`src/rtl/fifo_pop_arbiter.sv`:
```
// -----------------------------------------------------------------------------
// fifo_pop_arbiter
//
// Drains eight FIFOs into one output stage. One FIFO is popped per cycle.
// The choice is round-robin among the non-empty FIFOs. Pops happen only while
// the flow-control FSM is ACTIVE and the downstream stage has no backpressure.
// The block also registers per-FIFO almost-full and almost-empty flags, which
// it derives from the FSM's latched thresholds.
//
// Build option:
//   FIFO_POP_ARB_STRICT_PRIO_EN - when defined, fixed priority (FIFO 0 highest);
//                                 the round-robin pointer is held at 0.
//
// Ports:
//   clk                 clock, rising edge
//   reset               asynchronous, active-low reset
//   fsm_state   [2:0]   FSM state (RESET=0, INIT=1, IDLE=2, ACTIVE=4)
//   umbral_LH           thresholds: [3:0] low, [7:4] high
//   empty_fifos [7:0]   bit i = FIFO i empty
//   fifo_cnt            FIFO i occupancy at [i*CNT_W +: CNT_W]
//   out_almost_full     downstream backpressure, blocks new pops
//   pop         [7:0]   one-hot registered read strobe
//   valid_out           read data valid, one cycle after pop
//   sel         [2:0]   index of the FIFO whose data is valid
//   almost_full_fifos   bit i = cnt_i >= high, registered
//   almost_empty_fifos  bit i = cnt_i <= low, registered
//   pause               OR of almost_full_fifos, registered
// -----------------------------------------------------------------------------
module fifo_pop_arbiter #(
    parameter int UMBRALES_L_H = 8,
    parameter int CNT_W        = 4
) (
    input  logic                    clk,
    input  logic                    reset,
    input  logic [2:0]              fsm_state,
    input  logic [UMBRALES_L_H-1:0] umbral_LH,
    input  logic [7:0]              empty_fifos,
    input  logic [8*CNT_W-1:0]      fifo_cnt,
    input  logic                    out_almost_full,
    output logic [7:0]              pop,
    output logic                    valid_out,
    output logic [2:0]              sel,
    output logic [7:0]              almost_full_fifos,
    output logic [7:0]              almost_empty_fifos,
    output logic                    pause
);

    localparam logic [2:0] ST_ACTIVE = 3'd4;

    // One-hot to index encoder; a zero vector maps to index 0.
    function automatic logic [2:0] onehot_idx(input logic [7:0] oh);
        logic [2:0] idx;
        idx = 3'd0;
        for (int i = 0; i < 8; i++) begin
            idx = idx | (oh[i] ? 3'(i) : 3'd0);
        end
        return idx;
    endfunction

    logic [2:0]       ptr_q, ptr_d;
    logic [7:0]       pop_q, pop_d;
    logic             valid_q;
    logic [2:0]       sel_q;
    logic [7:0]       af_q, af_d;
    logic [7:0]       ae_q, ae_d;
    logic             pause_q;

    logic             arb_en_s;
    logic [7:0]       cand_s;
    logic             grant_vld_s;
    logic [2:0]       grant_idx_s;
    logic [2:0]       idx_s;
    logic             hit_s;
    logic [CNT_W-1:0] high_s;
    logic [CNT_W-1:0] low_s;
    logic [CNT_W-1:0] cnt_s;

    // Arbitration: scan upward from the pointer (wrapping) for the first non-empty FIFO.
    always_comb begin
        arb_en_s    = (fsm_state == ST_ACTIVE) && !out_almost_full;
        cand_s      = ~empty_fifos;
        grant_vld_s = 1'b0;
        grant_idx_s = 3'd0;
        idx_s       = 3'd0;
        hit_s       = 1'b0;
        for (int k = 0; k < 8; k++) begin
            idx_s       = ptr_q + 3'(k);
            hit_s       = !grant_vld_s && cand_s[idx_s];
            grant_idx_s = hit_s ? idx_s : grant_idx_s;
            grant_vld_s = grant_vld_s | cand_s[idx_s];
        end

        pop_d = 8'h00;
        ptr_d = ptr_q;
        if (arb_en_s && grant_vld_s) begin
            pop_d = 8'd1 << grant_idx_s;
`ifdef FIFO_POP_ARB_STRICT_PRIO_EN
            ptr_d = 3'd0;
`else
            ptr_d = grant_idx_s + 3'd1;
`endif
        end else begin
            pop_d = 8'h00;
            ptr_d = ptr_q;
        end
    end

    // Threshold flags: unsigned compare against the 4-bit thresholds widened to CNT_W.
    always_comb begin
        high_s = CNT_W'(umbral_LH[7:4]);
        low_s  = CNT_W'(umbral_LH[3:0]);
        af_d   = 8'h00;
        ae_d   = 8'h00;
        cnt_s  = '0;
        for (int i = 0; i < 8; i++) begin
            cnt_s   = fifo_cnt[i*CNT_W +: CNT_W];
            af_d[i] = (cnt_s >= high_s);
            ae_d[i] = (cnt_s <= low_s);
        end
    end

    // State and output registers; valid/sel are the pop strobe delayed one cycle.
    always_ff @(posedge clk or negedge reset) begin
        if (!reset) begin
            ptr_q   <= 3'd0;
            pop_q   <= 8'h00;
            valid_q <= 1'b0;
            sel_q   <= 3'd0;
            af_q    <= 8'h00;
            ae_q    <= 8'h00;
            pause_q <= 1'b0;
        end else begin
            ptr_q   <= ptr_d;
            pop_q   <= pop_d;
            valid_q <= |pop_q;
            sel_q   <= onehot_idx(pop_q);
            af_q    <= af_d;
            ae_q    <= ae_d;
            pause_q <= |af_d;
        end
    end

    assign pop                = pop_q;
    assign valid_out          = valid_q;
    assign sel                = sel_q;
    assign almost_full_fifos  = af_q;
    assign almost_empty_fifos = ae_q;
    assign pause              = pause_q;

endmodule

```
`config.mk`:
```
export PLATFORM = ihp-sg13g2
export DESIGN_NAME = fifo_pop_arbiter
export DESIGN_NICKNAME = d
export VERILOG_FILES = /design/src/rtl/fifo_pop_arbiter.sv
export SDC_FILE = /design/constraint.sdc
export NUM_CORES = 1
export LEC_CHECK = 0
export BUFFER_PORTS_ARGS = -buffer_cell sg13g2_buf_2
export CAP_MARGIN = 0
export CORE_MARGIN = 25
export CORE_UTILIZATION = 55
export DETAILED_ROUTE_END_ITERATION = 16
export HOLD_SLACK_MARGIN = 0.06
export MAX_ROUTING_LAYER = Metal4
export PLACE_DENSITY_LB_ADDON = 0.2
export SYNTH_ARGS = -nofsm -noshare
export SYNTH_HDL_FRONTEND = slang
export SYNTH_SLANG_ARGS = --single-unit
```
`constraint.sdc`:
```
create_clock -name clk -period 1.77 [get_ports clk]
set_input_delay 0.354 -clock clk [delete_from_list [all_inputs] [get_ports clk]]
set_output_delay 0.354 -clock clk [all_outputs]
set_load 0.02 [all_outputs]
```
Word-level counts from Yosys, hierarchy flattened
Cells that the tools add are included.

cells by class
  $add $sub $neg = 8
  order comparisons = 24
  equality and inequality tests = 1
  shifts and indexed selects = 1
  mux-type cells = 32
  bitwise operators = 14
  reduce and logical (&&, ||, !) cells = 19

operators with widths
  cell                                                 count
  2-to-1 mux 3 bit                                     12
  >= comparator 4 bit                                  8
  <= comparator 4 bit                                  8
  < comparator 3 x 4 -> 1 bit (second input constant)  8
  binary-select mux 1 bit (select 3 bit)               8
  OR reduction 8 bit                                   2
  adder 3 bit (second input constant)                  4
  logical AND 1 bit                                    9
  2-to-1 mux 1 bit                                     9
  bitwise OR 3 bit                                     3
  zero test 1 bit                                      8
  2-to-1 mux 8 bit                                     1
  NOT 8 bit                                            1
  << shifter 1 x 3 -> 8 bit (first input constant)     1
  bitwise OR 1 bit                                     7
  adder 3 x 1 -> 3 bit (second input constant)         2
  adder 3 x 2 -> 3 bit (second input constant)         2
  2-to-1 mux 2 bit                                     2
  == test 3 bit (second input constant)                1
  bitwise OR 2 x 3 -> 3 bit                            1
  bitwise OR 1 x 2 -> 2 bit                            1
  bitwise OR 2 bit                                     1

storage, ports and cells
  register bits = 32
  input port bits = 54
  output and inout bits = 29

Depth between registers and ports, before layout
Gate-level depths: netlist of the first run.

  depth after elaboration = 14
  depth in mapped cells = 13
  mapped depth without buffers = 9

Worst setup path after synthesis of the first run
OpenSTA, ideal clock, no wires.

  kind = in2reg
  start point = input port empty_fifos[5]
  end point = register ptr_q[1]
  library setup time = 117 ps
  arrival time = 1532 ps
  required time = 1653 ps
  slack = 122 ps
  cell stages on the path = 10
  cells stage by stage = buf_4 -> mux2_1 -> a22oi_1 -> a21o_2 -> a221oi_1 -> nor4_1 -> nor2_1 -> a22oi_1 -> nor2b_1 -> a21o_1

between the ends
  longest elaborated chain between the ends = 13
  elaborated cells between the ends (all ways) = 48

ends and longest elaborated chain
  item                                                         RTL line  RTL
  start, declared                                              37        input logic [7:0] empty_fifos,
  NOT 8 bit *                                                  81        cand_s = ~empty_fifos;
  binary-select mux 1 bit (select 3 bit)                       88, 90
  2-to-1 mux 1 bit (implied by the code)                       88, 90
  zero test 1 bit or bitwise OR 1 bit (tied branches)          88, 90
  logical AND 1 bit, or another cell as far along              88        hit_s = !grant_vld_s && cand_s[idx_s];
  2-to-1 mux 3 bit, or another cell as far along (5 in a row)  89        grant_idx_s = hit_s ? idx_s : grant_idx_s;
  2-to-1 mux 3 bit or logical AND 1 bit (tied branches)        89, 88
  2-to-1 mux 3 bit                                             89
  adder 3 x 1 -> 3 bit                                         100       ptr_d = grant_idx_s + 3'd1;
  end signal, assigned                                         133       ptr_q <= ptr_d;
  end, declared                                                60        logic [2:0] ptr_q, ptr_d;

Mark *: on every way between the ends. The rest lies on a longest branch, timed or not. The select of a mux whose other input is x is not followed.
A chain may end at the register's enable or synchronous reset.

Worst setup path in the final report of the first run
  start point = register ptr_q[0]
  end point = register ptr_q[1]

between the ends
  longest elaborated chain between the ends = 13
  elaborated cells between the ends (all ways) = 54

ends and longest elaborated chain
  item                                                         RTL line  RTL
  adder 3 x 1 -> 3 bit                                         87        idx_s = ptr_q + 3'(k);
  binary-select mux 1 bit (select 3 bit)                       88, 90
  2-to-1 mux 1 bit (implied by the code)                       88, 90
  bitwise OR 1 bit                                             90        grant_vld_s = grant_vld_s | cand_s[idx_s];
  zero test 1 bit or bitwise OR 1 bit (tied branches)          88, 90
  logical AND 1 bit, or another cell as far along              88
  2-to-1 mux 3 bit, or another cell as far along (4 in a row)  89
  2-to-1 mux 3 bit or logical AND 1 bit (tied branches)        89, 88
  2-to-1 mux 3 bit                                             89
  adder 3 x 1 -> 3 bit                                         100

Several ways; a longest one is shown, not always the timed one. The select of a mux whose other input is x is not followed.

==> parameters.txt, run 1 <==
Parameter                              Value

Synthesis
  Most instantiated cells after synthesis    37 x sg13g2_a21oi_1, 32 x sg13g2_dfrbpq_1, 32 x sg13g2_o21ai_1, 30 x sg13g2_nor2_1, 29 x sg13g2_inv_1
  Top area cells in the synthesized netlist    sg13g2_dfrbpq_1 32%, sg13g2_mux4_1 7.0%, sg13g2_a21oi_1 6.8%
  Number of instances in the synthesized netlist    333
  Yosys warns    1
  Seq/Total Area, Yosys    0.319
  Mean instance size in the synthesized netlist    14.8 sq um
  Number of register bits inferred by synthesis    32
  Number of distinct library cells after synthesis    37
  Cell with the most instances after synthesis    sg13g2_a21oi_1
  Post-synth net total    387
  Share of Yosys cell area claimed by the top area cell type    0.319
  Syn Std Cell Area    4920 sq um
  Yosys top cell by area    sg13g2_dfrbpq_1
  Primary FF master, synth    sg13g2_dfrbpq_1

Drt
  Routed length on Metal3    5340 um
  Vias    2915
  Post-detailed-route wirelength per cell    25.8 um
  Number of detailed-routing iterations run before antenna repair    4
  Metal2 Wirelength    6040 um
  Via density per instance    6.27
  Total length of routed wires    12000 um
  Total Metal4 wirelength after detailed routing    626 um
  Antenna Violating Nets Remaining    0
  Drt drc    0
  Starting DRT DRC Count    329

Power and ir drop
  Flop pwr share    0.352
  Proportion of power drawn by combinational gates    0.549
  Maximum vdd drop    0.00797 V
  P_sw    1.11 mW
  Cell internal pwr    2.23 mW
  Lkg Pwr    191 nW
  Relative contribution of the clock network to total power    0.099
  Proportion of total power due to net switching    0.332
  Final total power    3.34 mW
  Pwr Density    558 nW/um^2

Timing
  Pins over their fanout limit    0
  Worst Max-Slew Pin Slew    365 ps
  Maximum achievable frequency    559 MHz
  Worst clock skew on the final layout    2.19 ps
  Post-route clock period utilization    1.01
  Max-Slew Margin vs Limit    0.854
  Total Neg Setup Slack    -31.5 ps
  Number of endpoints failing setup at the final stage    2
  Post-route setup slack    -19.5 ps
  Final number of max-transition violations    0
  Setup repair after global routing missed its margin    true
  Min cycle time layout    1790 ps
  Hold violation total from the final report    0

Setup path
  Count of cell instances traversed by the critical path    12
  Crit-path slowest cell    sg13g2_dfrbpq_2
  Sort of element at the start of the critical path    flop
  Ordered cell list for the critical path    buf_16 -> mux4_1 -> nand2_1 -> a21o_2 -> buf_1 -> a221oi_1 -> a21oi_2 -> a22oi_1 -> buf_1 -> mux2_2 -> nand2b_2 -> a21o_1
  Slowest Stage Delay on Critical Path    240 ps
  Setup CP Type    reg2reg
  Capture point of the worst path    ptr_q[1]
  Worst reg2reg path depth    12
  Reg2reg setup slack    -20 ps
  Number of buffers and inverters on the critical path    3
  Required time of the critical path    1870 ps
  Endpoint kind of the worst setup timing path    flop
  Critical path's top delay family    compound AO/OA/AOI/OAI gates
  Worst path arrival time    1880 ps
  Most repeated library cell on the critical path    sg13g2_buf_1
  RR Startpoint    ptr_q[0]
  Largest driver fanout on the critical path    6
  Worst setup path startpoint    ptr_q[0]
  Reg-to-reg endpoint    ptr_q[1]

CTS
  Clock input transition at the sequential cells of the worst setup and hold paths    40 ps
  TritonCTS Sinks    32
  CTS Root Buffer Type    sg13g2_buf_4
  CTS HTree Levels    3
  Clock buffer depth    2
  Number of CTS-inserted buffers    9
  CTS tree    built
  Skew-Pair Late Insertion Delay    210 ps

Floorplan
  Die Span Y    145 um
  Horizontal die dimension    145 um
  Core outline area    8530 sq um
  # rows    24
  Tapcells inserted    0
  Effective utilization at floorplan    0.576
  Area of the die    20900 sq um
  Boundary pin count    83

Placed design
  Final Wtd Congestion    0.655
  Count of placed standard cells including taps    447
  Area of placed instances    5690 sq um
  HPWL after DPL    9940 um
  Count of buffers inserted at the top-level ports    82

Finish
  Core utilization of the finished layout    0.702
  Diodes inserted    0
  Area growth syn-to-layout    21.9%
  Count of fill cells added during filler insertion    443
  Nets@finish    521
  Share of post-route cells with drive strength above 1    0.273
  Post-route cell area    5990 sq um
  Final cell count without fillers    465

Hold path
  Worst min-delay path class    in2reg

Status
  Violations in the final reports    setup timing
  Result of the run    finished with violations

Global route
  GRT Resource Usage Total    0.106
  Via count of the first global-routing pass    2873
  Maximum number of pins on one net before global-route repair    9
  Number of antenna violations at the first check in global routing    0
  Overall overflow remaining after global route    0
  Global-route wire length before repair    18600 um

Run
  Max-capacitance violation count    0
[final cells by class]
| class | instances | area [sq um] | area share |
|---|---|---|---|
| clock buffer | 9 | 131 | 0.0218 |
| inverter | 31 | 172 | 0.0288 |
| multi-input combinational | 253 | 2880 | 0.480 |
| sequential | 32 | 1570 | 0.262 |
| timing repair buffer | 140 | 1240 | 0.207 |
[power groups by stage]
stage | clock network [mW] | logic, mW | registers [mW]
floorplan | 0 | 1.38 | 1.18
global placement | 0 | 1.62 | 1.17
detailed placement | 0 | 1.66 | 1.17
CTS | 0.338 | 1.68 | 1.17
global route | 0.366 | 2.00 | 1.18
finish | 0.332 | 1.84 | 1.18
[logic make-up (layout without fill, tap and decap cells)]
| kind of cell | after synthesis | in the layout | share of synthesized area |
|---|---|---|---|
| AND/OR/NAND/NOR | 120 | 120 | 0.216 |
| AO/OA/AOI/OAI | 108 | 108 | 0.231 |
| buffers and inverters | 48 | 180 | 0.106 |
| flip-flops | 32 | 32 | 0.319 |
| multiplexers | 22 | 22 | 0.120 |
| XOR/XNOR | 3 | 3 | 0.00886 |
[metal layers]
metal   vias to the layer above  track usage  share of wire
Metal3                       99        0.119           0.44
Metal4                        0            0          0.052
Metal1                     1509            -              -
Metal2                     1307        0.195           0.50
Metal5                        -            -              0
[stage by stage]
step	setup WS (ps)	hold WS, ps
floorplan	122	363
global placement	28.8	307
detailed placement	-88.7	313
CTS	6.07	284
global route	-132	289
finish	-19.5	292
[repair_timing]
action	in CTS	in global routing
endpoints found under the setup margin	2	10
hold buffers	0	0
setup buffers	1	10
pin swaps	1	9
resized for setup	4	15
[worst register-to-register path: cells and delay by family (launching register included)]
family,cells,stage delay [ps]
and+or+nand+nor,2,170
AOI/OAI and AO/OA,5,640
buffers and inverters,3,300
muxes,2,350
DFF,1,240
[how the worst min path moves through the flow]
| stage | startpoint | end | cells past startpoint |
|---|---|---|---|
| after floorplan | pop[0] | valid_out | 2 |
| after global placement | pop[0] | valid_out | 2 |
| after detailed placement | pop[0] | valid_out | 2 |
| after CTS | fifo_cnt[15] | almost_empty_fifos[3] | 2 |
| after global routing | fifo_cnt[15] | almost_empty_fifos[3] | 2 |
| final | fifo_cnt[15] | almost_empty_fifos[3] | 2 |
[flip-flops by register name (all words and copies together), names as in the netlist]
signal,flops
valid_out,1
pause,1
almost_full_fifos,8
pop,8
ptr_q,3
sel,3
almost_empty_fifos,8
[cells in the final DEF, fill, tap and decap left out, drive strengths merged, types with 7 or more instances in the layout]
master,n
a21o,7
nand2,20
nand3,12
nor3,8
a22oi,13
dfrbpq,32
inv,31
nor2,30
mux2,13
and2,8
a221oi,18
a21oi,38
o21ai,32
buf,149
mux4,9
nand2b,18
Note: power is estimated with default switching activity, not from simulation.
==> run 2: changes to the inputs <==
ABC_AREA = 1   (was unset)
CORE_UTILIZATION = 54   (was 55)
==> run 2 against run 1 <==
Against the previous run:
- the flow still finishes with violations (setup timing)
- critical path depth rose by 1
- clock skew rose by 2.2 ps
- synthesized cell count rose by 19%
- synthesized area fell by 6.3%
- critical path type unchanged
- critical endpoint is now pop[6]
- largest power group unchanged
==> parameters.txt, run 2 <==
Parameter                              Value

Status
  Result of the run    finished with violations
  Violations in the final reports    setup timing

Placed design
  Count of buffers inserted at the top-level ports    82
  Count of placed standard cells including taps    487
  Area of placed instances    5350 sq um
  Post-Place Worst Slack    -75.7 ps
  HPWL after DPL    9220 um
  Final Wtd Congestion    0.649

Synthesis
  Yosys top cell by area    sg13g2_dfrbpq_1
  Syn Std Cell Area    4610 sq um
  Xor and xnor fraction of the mapped netlist area    0.0410
  Share of Yosys cell area claimed by the top area cell type    0.340
  Mux share of post-synthesis cell area    0
  Post-synth net total    450
  Yosys warns    1
  Number of instances in the synthesized netlist    396
  Dominant combinational cell family by area after synthesis    simple AND/OR/NAND/NOR gates
  Area share of and/or/nand/nor cells after synthesis    0.395
  Number of register bits inferred by synthesis    32
  Most instantiated cells after synthesis    93 x sg13g2_nand2_1, 56 x sg13g2_inv_1, 56 x sg13g2_nor2_1, 35 x sg13g2_nand3_1, 32 x sg13g2_dfrbpq_1
  Number of distinct library cells after synthesis    25
  Top area cells in the synthesized netlist    sg13g2_dfrbpq_1 34%, sg13g2_nand2_1 15%, sg13g2_nor2_1 8.8%
  Primary FF master, synth    sg13g2_dfrbpq_1
  Compound-Gate Fraction of Synth Area    0.121
  Seq/Total Area, Yosys    0.340
  Cell with the most instances after synthesis    sg13g2_nand2_1
  Mean instance size in the synthesized netlist    11.6 sq um

Finish
  Count of fill cells added during filler insertion    446
  Most common library cell in the layout ignoring fill and taps    sg13g2_buf_2
  Post-route cell area    5890 sq um
  Diodes inserted    0
  Area growth syn-to-layout    27.9%
  Share of post-route cells with drive strength above 1    0.275
  Core utilization of the finished layout    0.709
  Highest-count cells in the layout ignoring fill and taps    84 x sg13g2_buf_2, 68 x sg13g2_nand2_1, 55 x sg13g2_inv_1
  Final cell count without fillers    528
  Nets@finish    584

Global route
  Via count of the first global-routing pass    2776
  Overall overflow remaining after global route    0
  GRT Resource Usage Total    0.105
  Number of antenna violations at the first check in global routing    0
  Global-route wire length before repair    17100 um
  Maximum number of pins on one net before global-route repair    9

Power and ir drop
  P_sw    1.44 mW
  Final total power    3.51 mW
  Cell internal pwr    2.08 mW
  Proportion of total power due to net switching    0.408
  Relative contribution of the clock network to total power    0.095
  Pwr Density    596 nW/um^2
  Maximum vdd drop    0.0123 V
  Lkg Pwr    184 nW
  Proportion of power drawn by combinational gates    0.573
  Flop pwr share    0.333

CTS
  Skew-Pair Late Insertion Delay    220 ps
  Number of CTS-inserted buffers    9
  CTS tree    built
  CTS HTree Levels    3
  Clock buffer depth    2
  Clock input transition at the sequential cells of the worst setup and hold paths    30 ps
  CTS Root Buffer Type    sg13g2_buf_4
  TritonCTS Sinks    32

Timing
  WHS    302 ps
  Final number of max-transition violations    0
  Max-Slew Margin vs Limit    0.919
  Hold violation total from the final report    0
  Total Neg Setup Slack    -150 ps
  Worst clock skew on the final layout    4.43 ps
  Worst Max-Slew Pin Slew    204 ps
  Maximum achievable frequency    550 MHz
  Setup repair after global routing missed its margin    true
  Pins over their fanout limit    0
  Min cycle time layout    1820 ps
  Post-route clock period utilization    1.03
  Number of endpoints failing setup at the final stage    6
  Post-route setup slack    -49.0 ps

Setup path
  Worst path arrival time    1910 ps
  Sort of element at the start of the critical path    flop
  Required time of the critical path    1860 ps
  Crit-path slowest cell    sg13g2_dfrbpq_2
  RR Startpoint    ptr_q[0]
  Reg2reg setup slack    -50 ps
  Endpoint kind of the worst setup timing path    flop
  Setup CP Type    reg2reg
  Worst reg2reg path depth    13
  Ordered cell list for the critical path    nand2_2 -> xnor2_1 -> nand3_1 -> nand2_2 -> nand3_1 -> nor3_2 -> nand3_1 -> buf_1 -> nand2b_1 -> nand2_2 -> nand2_2 -> buf_1 -> nor2_1
  Most repeated library cell on the critical path    sg13g2_nand2_2
  Slowest Stage Delay on Critical Path    260 ps
  Largest driver fanout on the critical path    7
  Reg-to-reg endpoint    pop[6]

Hold path
  Hold Path Sink    almost_empty_fifos[1]
  Launch point of the worst hold path    fifo_cnt[7]
  Worst min-delay path class    in2reg
  Cell depth of the worst hold path    2

Run
  Max-capacitance violation count    0

Floorplan
  Die Span Y    142 um
  # rows    24
  Tapcells inserted    0
  Boundary pin count    83
  Horizontal die dimension    142 um
  Effective utilization at floorplan    0.554
  Core outline area    8320 sq um
  Area of the die    20300 sq um

Drt
  Total length of routed wires    11700 um
  Starting DRT DRC Count    320
  Vias    3052
  Via density per instance    5.78
  Drt drc    0
  Post-detailed-route wirelength per cell    22.2 um
  Antenna Violating Nets Remaining    0
  Number of detailed-routing iterations run before antenna repair    5
run 2: worst max path at each step:
stage,start,end,slack [ps]
after detailed placement,ptr_q[0],ptr_q[2],-80
after global placement,ptr_q[0],ptr_q[2],10
final,ptr_q[0],pop[6],-50
after floorplan,ptr_q[0],ptr_q[2],260
after CTS,ptr_q[0],ptr_q[2],8
after global routing,ptr_q[0],pop[4],-200
run 2: area by class of cell:
cell class,instances,area [sq um],area share
timing repair buffer,132,1170,0.198
inverter,61,347,0.0588
clock buffer,9,131,0.0222
sequential,32,1570,0.267
multi-input combinational,294,2680,0.454
run 2: power by group through the flow:
| stage | combinational (mW) | clock [mW] | sequential, mW |
|---|---|---|---|
| floorplan | 1.15 | 0 | 1.19 |
| global placement | 1.49 | 0 | 1.16 |
| detailed placement | 1.52 | 0 | 1.16 |
| CTS | 1.54 | 0.342 | 1.16 |
| global route | 2.22 | 0.375 | 1.18 |
| finish | 2.01 | 0.333 | 1.17 |
run 2: routing by layer:
layer / share of wire / wire length [um] / vias to the layer above / GRT usage
Metal2: 0.55 / 6450 / 1336 / 0.209
Metal5: 0 / 0 / - / -
Metal4: 0.064 / 756 / 0 / 0
Metal3: 0.39 / 4530 / 153 / 0.106
Metal1: - / - / 1563 / -
run 2: worst max-delay path: cells and delay by family, from the launching register on:
family / cells / cell delay [ps]
AND/OR/NAND/NOR: 10 / 1080
flip-flops: 1 / 260
buffers and inverters: 2 / 200
XOR/XNOR: 1 / 160
run 2: cells by family (layout without fill, tap and decap cells):
kind of cell | Yosys count | after routing
XOR/XNOR | 13 | 13
AO/OA/AOI/OAI | 57 | 57
AND/OR/NAND/NOR | 224 | 224
buffers and inverters | 70 | 202
flip-flops | 32 | 32
run 2: what timing repair did:
item | CTS | global route
endpoints found under the setup margin | 9 | 11
setup buffers | 4 | 28
hold buffers | 0 | 0
gates resized for setup | 4 | 39
pin swaps | 5 | 28
==> run 3: changes to the inputs <==
SETUP_SLACK_MARGIN = 0.4   (was unset)
==> run 3 against run 2 <==
Against the previous run:
- the flow still finishes with violations (setup timing)
- wire length rose by 2.9%
- register-to-register slack improved by 20 ps
- sequential power barely moved
- cell count rose by 1.9%
- critical endpoint is now ptr_q[2]
- largest cell class unchanged
==> parameters.txt, run 3 (same netlist as run 2, synthesis figures left out) <==
Parameter                              Value

Status
  Result of the run    finished with violations
  Violations in the final reports    setup timing

CTS
  CTS tree    built
  TritonCTS Sinks    32
  Clock input transition at the sequential cells of the worst setup and hold paths    40 ps
  Hold bufs inserted after CTS    0
  Number of CTS-inserted buffers    9
  CTS HTree Levels    3
  CTS Root Buffer Type    sg13g2_buf_4
  Skew-Pair Late Insertion Delay    220 ps
  Clock buffer depth    2

Power and ir drop
  Cell internal pwr    2.26 mW
  Maximum vdd drop    0.00951 V
  Lkg Pwr    181 nW
  Proportion of power drawn by combinational gates    0.593
  Final total power    3.85 mW
  Pwr Density    630 nW/um^2
  P_sw    1.59 mW
  Flop pwr share    0.301
  Proportion of total power due to net switching    0.413
  Relative contribution of the clock network to total power    0.106

Floorplan
  Effective utilization at floorplan    0.554
  # rows    24
  Core outline area    8320 sq um
  Boundary pin count    83
  Die Span Y    142 um
  Area of the die    20300 sq um
  Tapcells inserted    0
  Horizontal die dimension    142 um

Timing
  Final number of max-transition violations    0
  Hold violation total from the final report    0
  Post-route setup slack    -26.1 ps
  Setup repair after global routing missed its margin    true
  Pins over their fanout limit    0
  Worst Max-Slew Pin Slew    251 ps
  Post-route clock period utilization    1.01
  Number of endpoints failing setup at the final stage    3
  WHS    287 ps
  Maximum achievable frequency    557 MHz
  Min cycle time layout    1800 ps
  Max-Slew Margin vs Limit    0.900
  Worst clock skew on the final layout    3.93 ps

Global route
  Peak-usage layer in the global routing report    Metal2
  Overall overflow remaining after global route    0
  GRT Resource Usage Total    0.110
  Global-route wire length before repair    17900 um
  Global Route Metal3 Usage    0.112
  Maximum number of pins on one net before global-route repair    9
  Number of antenna violations at the first check in global routing    0
  Grt Metal4 use    0.00210
  Via count of the first global-routing pass    2861
  Routing usage on Metal2    0.216

Drt
  Via density per instance    5.63
  Number of detailed-routing iterations run before antenna repair    4
  Total length of routed wires    12100 um
  Drt drc    0
  Vias    3031
  Post-detailed-route wirelength per cell    22.5 um
  Antenna Violating Nets Remaining    0
  Starting DRT DRC Count    296

Finish
  Nets@finish    587
  Post-route cell area    6100 sq um
  Area growth syn-to-layout    32.4%
  Diodes inserted    0
  Final cell count without fillers    538
  Share of post-route cells with drive strength above 1    0.322
  Most common library cell in the layout ignoring fill and taps    sg13g2_buf_2
  Highest-count cells in the layout ignoring fill and taps    88 x sg13g2_buf_2, 58 x sg13g2_nand2_1, 50 x sg13g2_inv_1

Setup path
  Worst path arrival time    1890 ps
  Endpoint kind of the worst setup timing path    flop
  Sort of element at the start of the critical path    flop
  Largest driver fanout on the critical path    5
  Setup CP Type    reg2reg
  Required time of the critical path    1870 ps

Placed design
  Count of buffers inserted at the top-level ports    82
  Final Wtd Congestion    0.655
  HPWL after DPL    9040 um
  Count of placed standard cells including taps    485
  Area of placed instances    5370 sq um

Hold path
  Worst min-delay path class    in2reg

Run
  Max-capacitance violation count    0
==> run 3: critical path, stage by stage, from the launching register on <==
cell and delay [ps]:
sg13g2_dfrbpq_2 210, sg13g2_buf_8 80, sg13g2_xnor2_1 210, sg13g2_buf_1 140, sg13g2_buf_1 90, sg13g2_buf_1 70
sg13g2_buf_1 60, sg13g2_buf_1 60, sg13g2_buf_1 60, sg13g2_buf_1 60, sg13g2_buf_1 60, sg13g2_buf_1 70
sg13g2_buf_1 60, sg13g2_buf_1 60, sg13g2_buf_2 70, sg13g2_nand2_2 60, sg13g2_nand2_2 60, sg13g2_nand2_2 70
sg13g2_nand2b_1 50, sg13g2_nand3_1 60
==> run 3: power groups by stage <==
stage / logic, mW / registers (mW) / clock network (mW)
3_3_place_gp: 1.52 / 1.17 / 0
2_1_floorplan: 1.20 / 1.19 / 0
5_1_grt: 2.47 / 1.17 / 0.452
6_report: 2.28 / 1.16 / 0.407
3_5_place_dp: 1.55 / 1.17 / 0
4_1_cts: 1.90 / 1.16 / 0.419
==> run 3: metrics by stage <==
stage	TNS, ps	utilization	setup slack [ps]
final	-37.5	0.734	-26.1
after global routing	-798	0.734	-132
after CTS	0	0.706	115
after detailed placement	-172	0.646	-70.2
after global placement	-31.2	0.646	-20.7
after floorplan	0	-	273
==> run 3: final timing paths <==
kind | start | slack (ps) | endpoint | depth (start not counted)
max | ptr_q[0] | -30 | ptr_q[2] | 19
min | fifo_cnt[7] | 290 | almost_empty_fifos[1] | 2
max reg2reg | ptr_q[0] | -30 | ptr_q[2] | 19
min reg2reg | pop[0] | 320 | valid_out | 2
max in group asynchronous | reset | 970 | almost_full_fifos[1] | 3
min in group asynchronous | reset | 380 | almost_empty_fifos[5] | 1
==> run 3: layout make-up <==
class	instances	area [sq um]
flip-flops and latches	32	1570
multi-input cells	294	2740
inverters	61	363
fillers	393	2210
clock buffers	16	181
repair buffers	135	1240
==> run 3: timing repair <==
action	4_1_cts	5_1_grt
gates resized for setup	28	31
setup buffers	29	8
endpoints found under the hold margin	0	0
pin swaps	29	23
endpoints found under the setup margin	11	11
==> run 3: metal layers <==
layer | up-vias | wire [um]
Metal1 | 1575 | -
Metal2 | 1326 | 6610
Metal3 | 130 | 4770
Metal4 | 0 | 702
Metal5 | - | 0
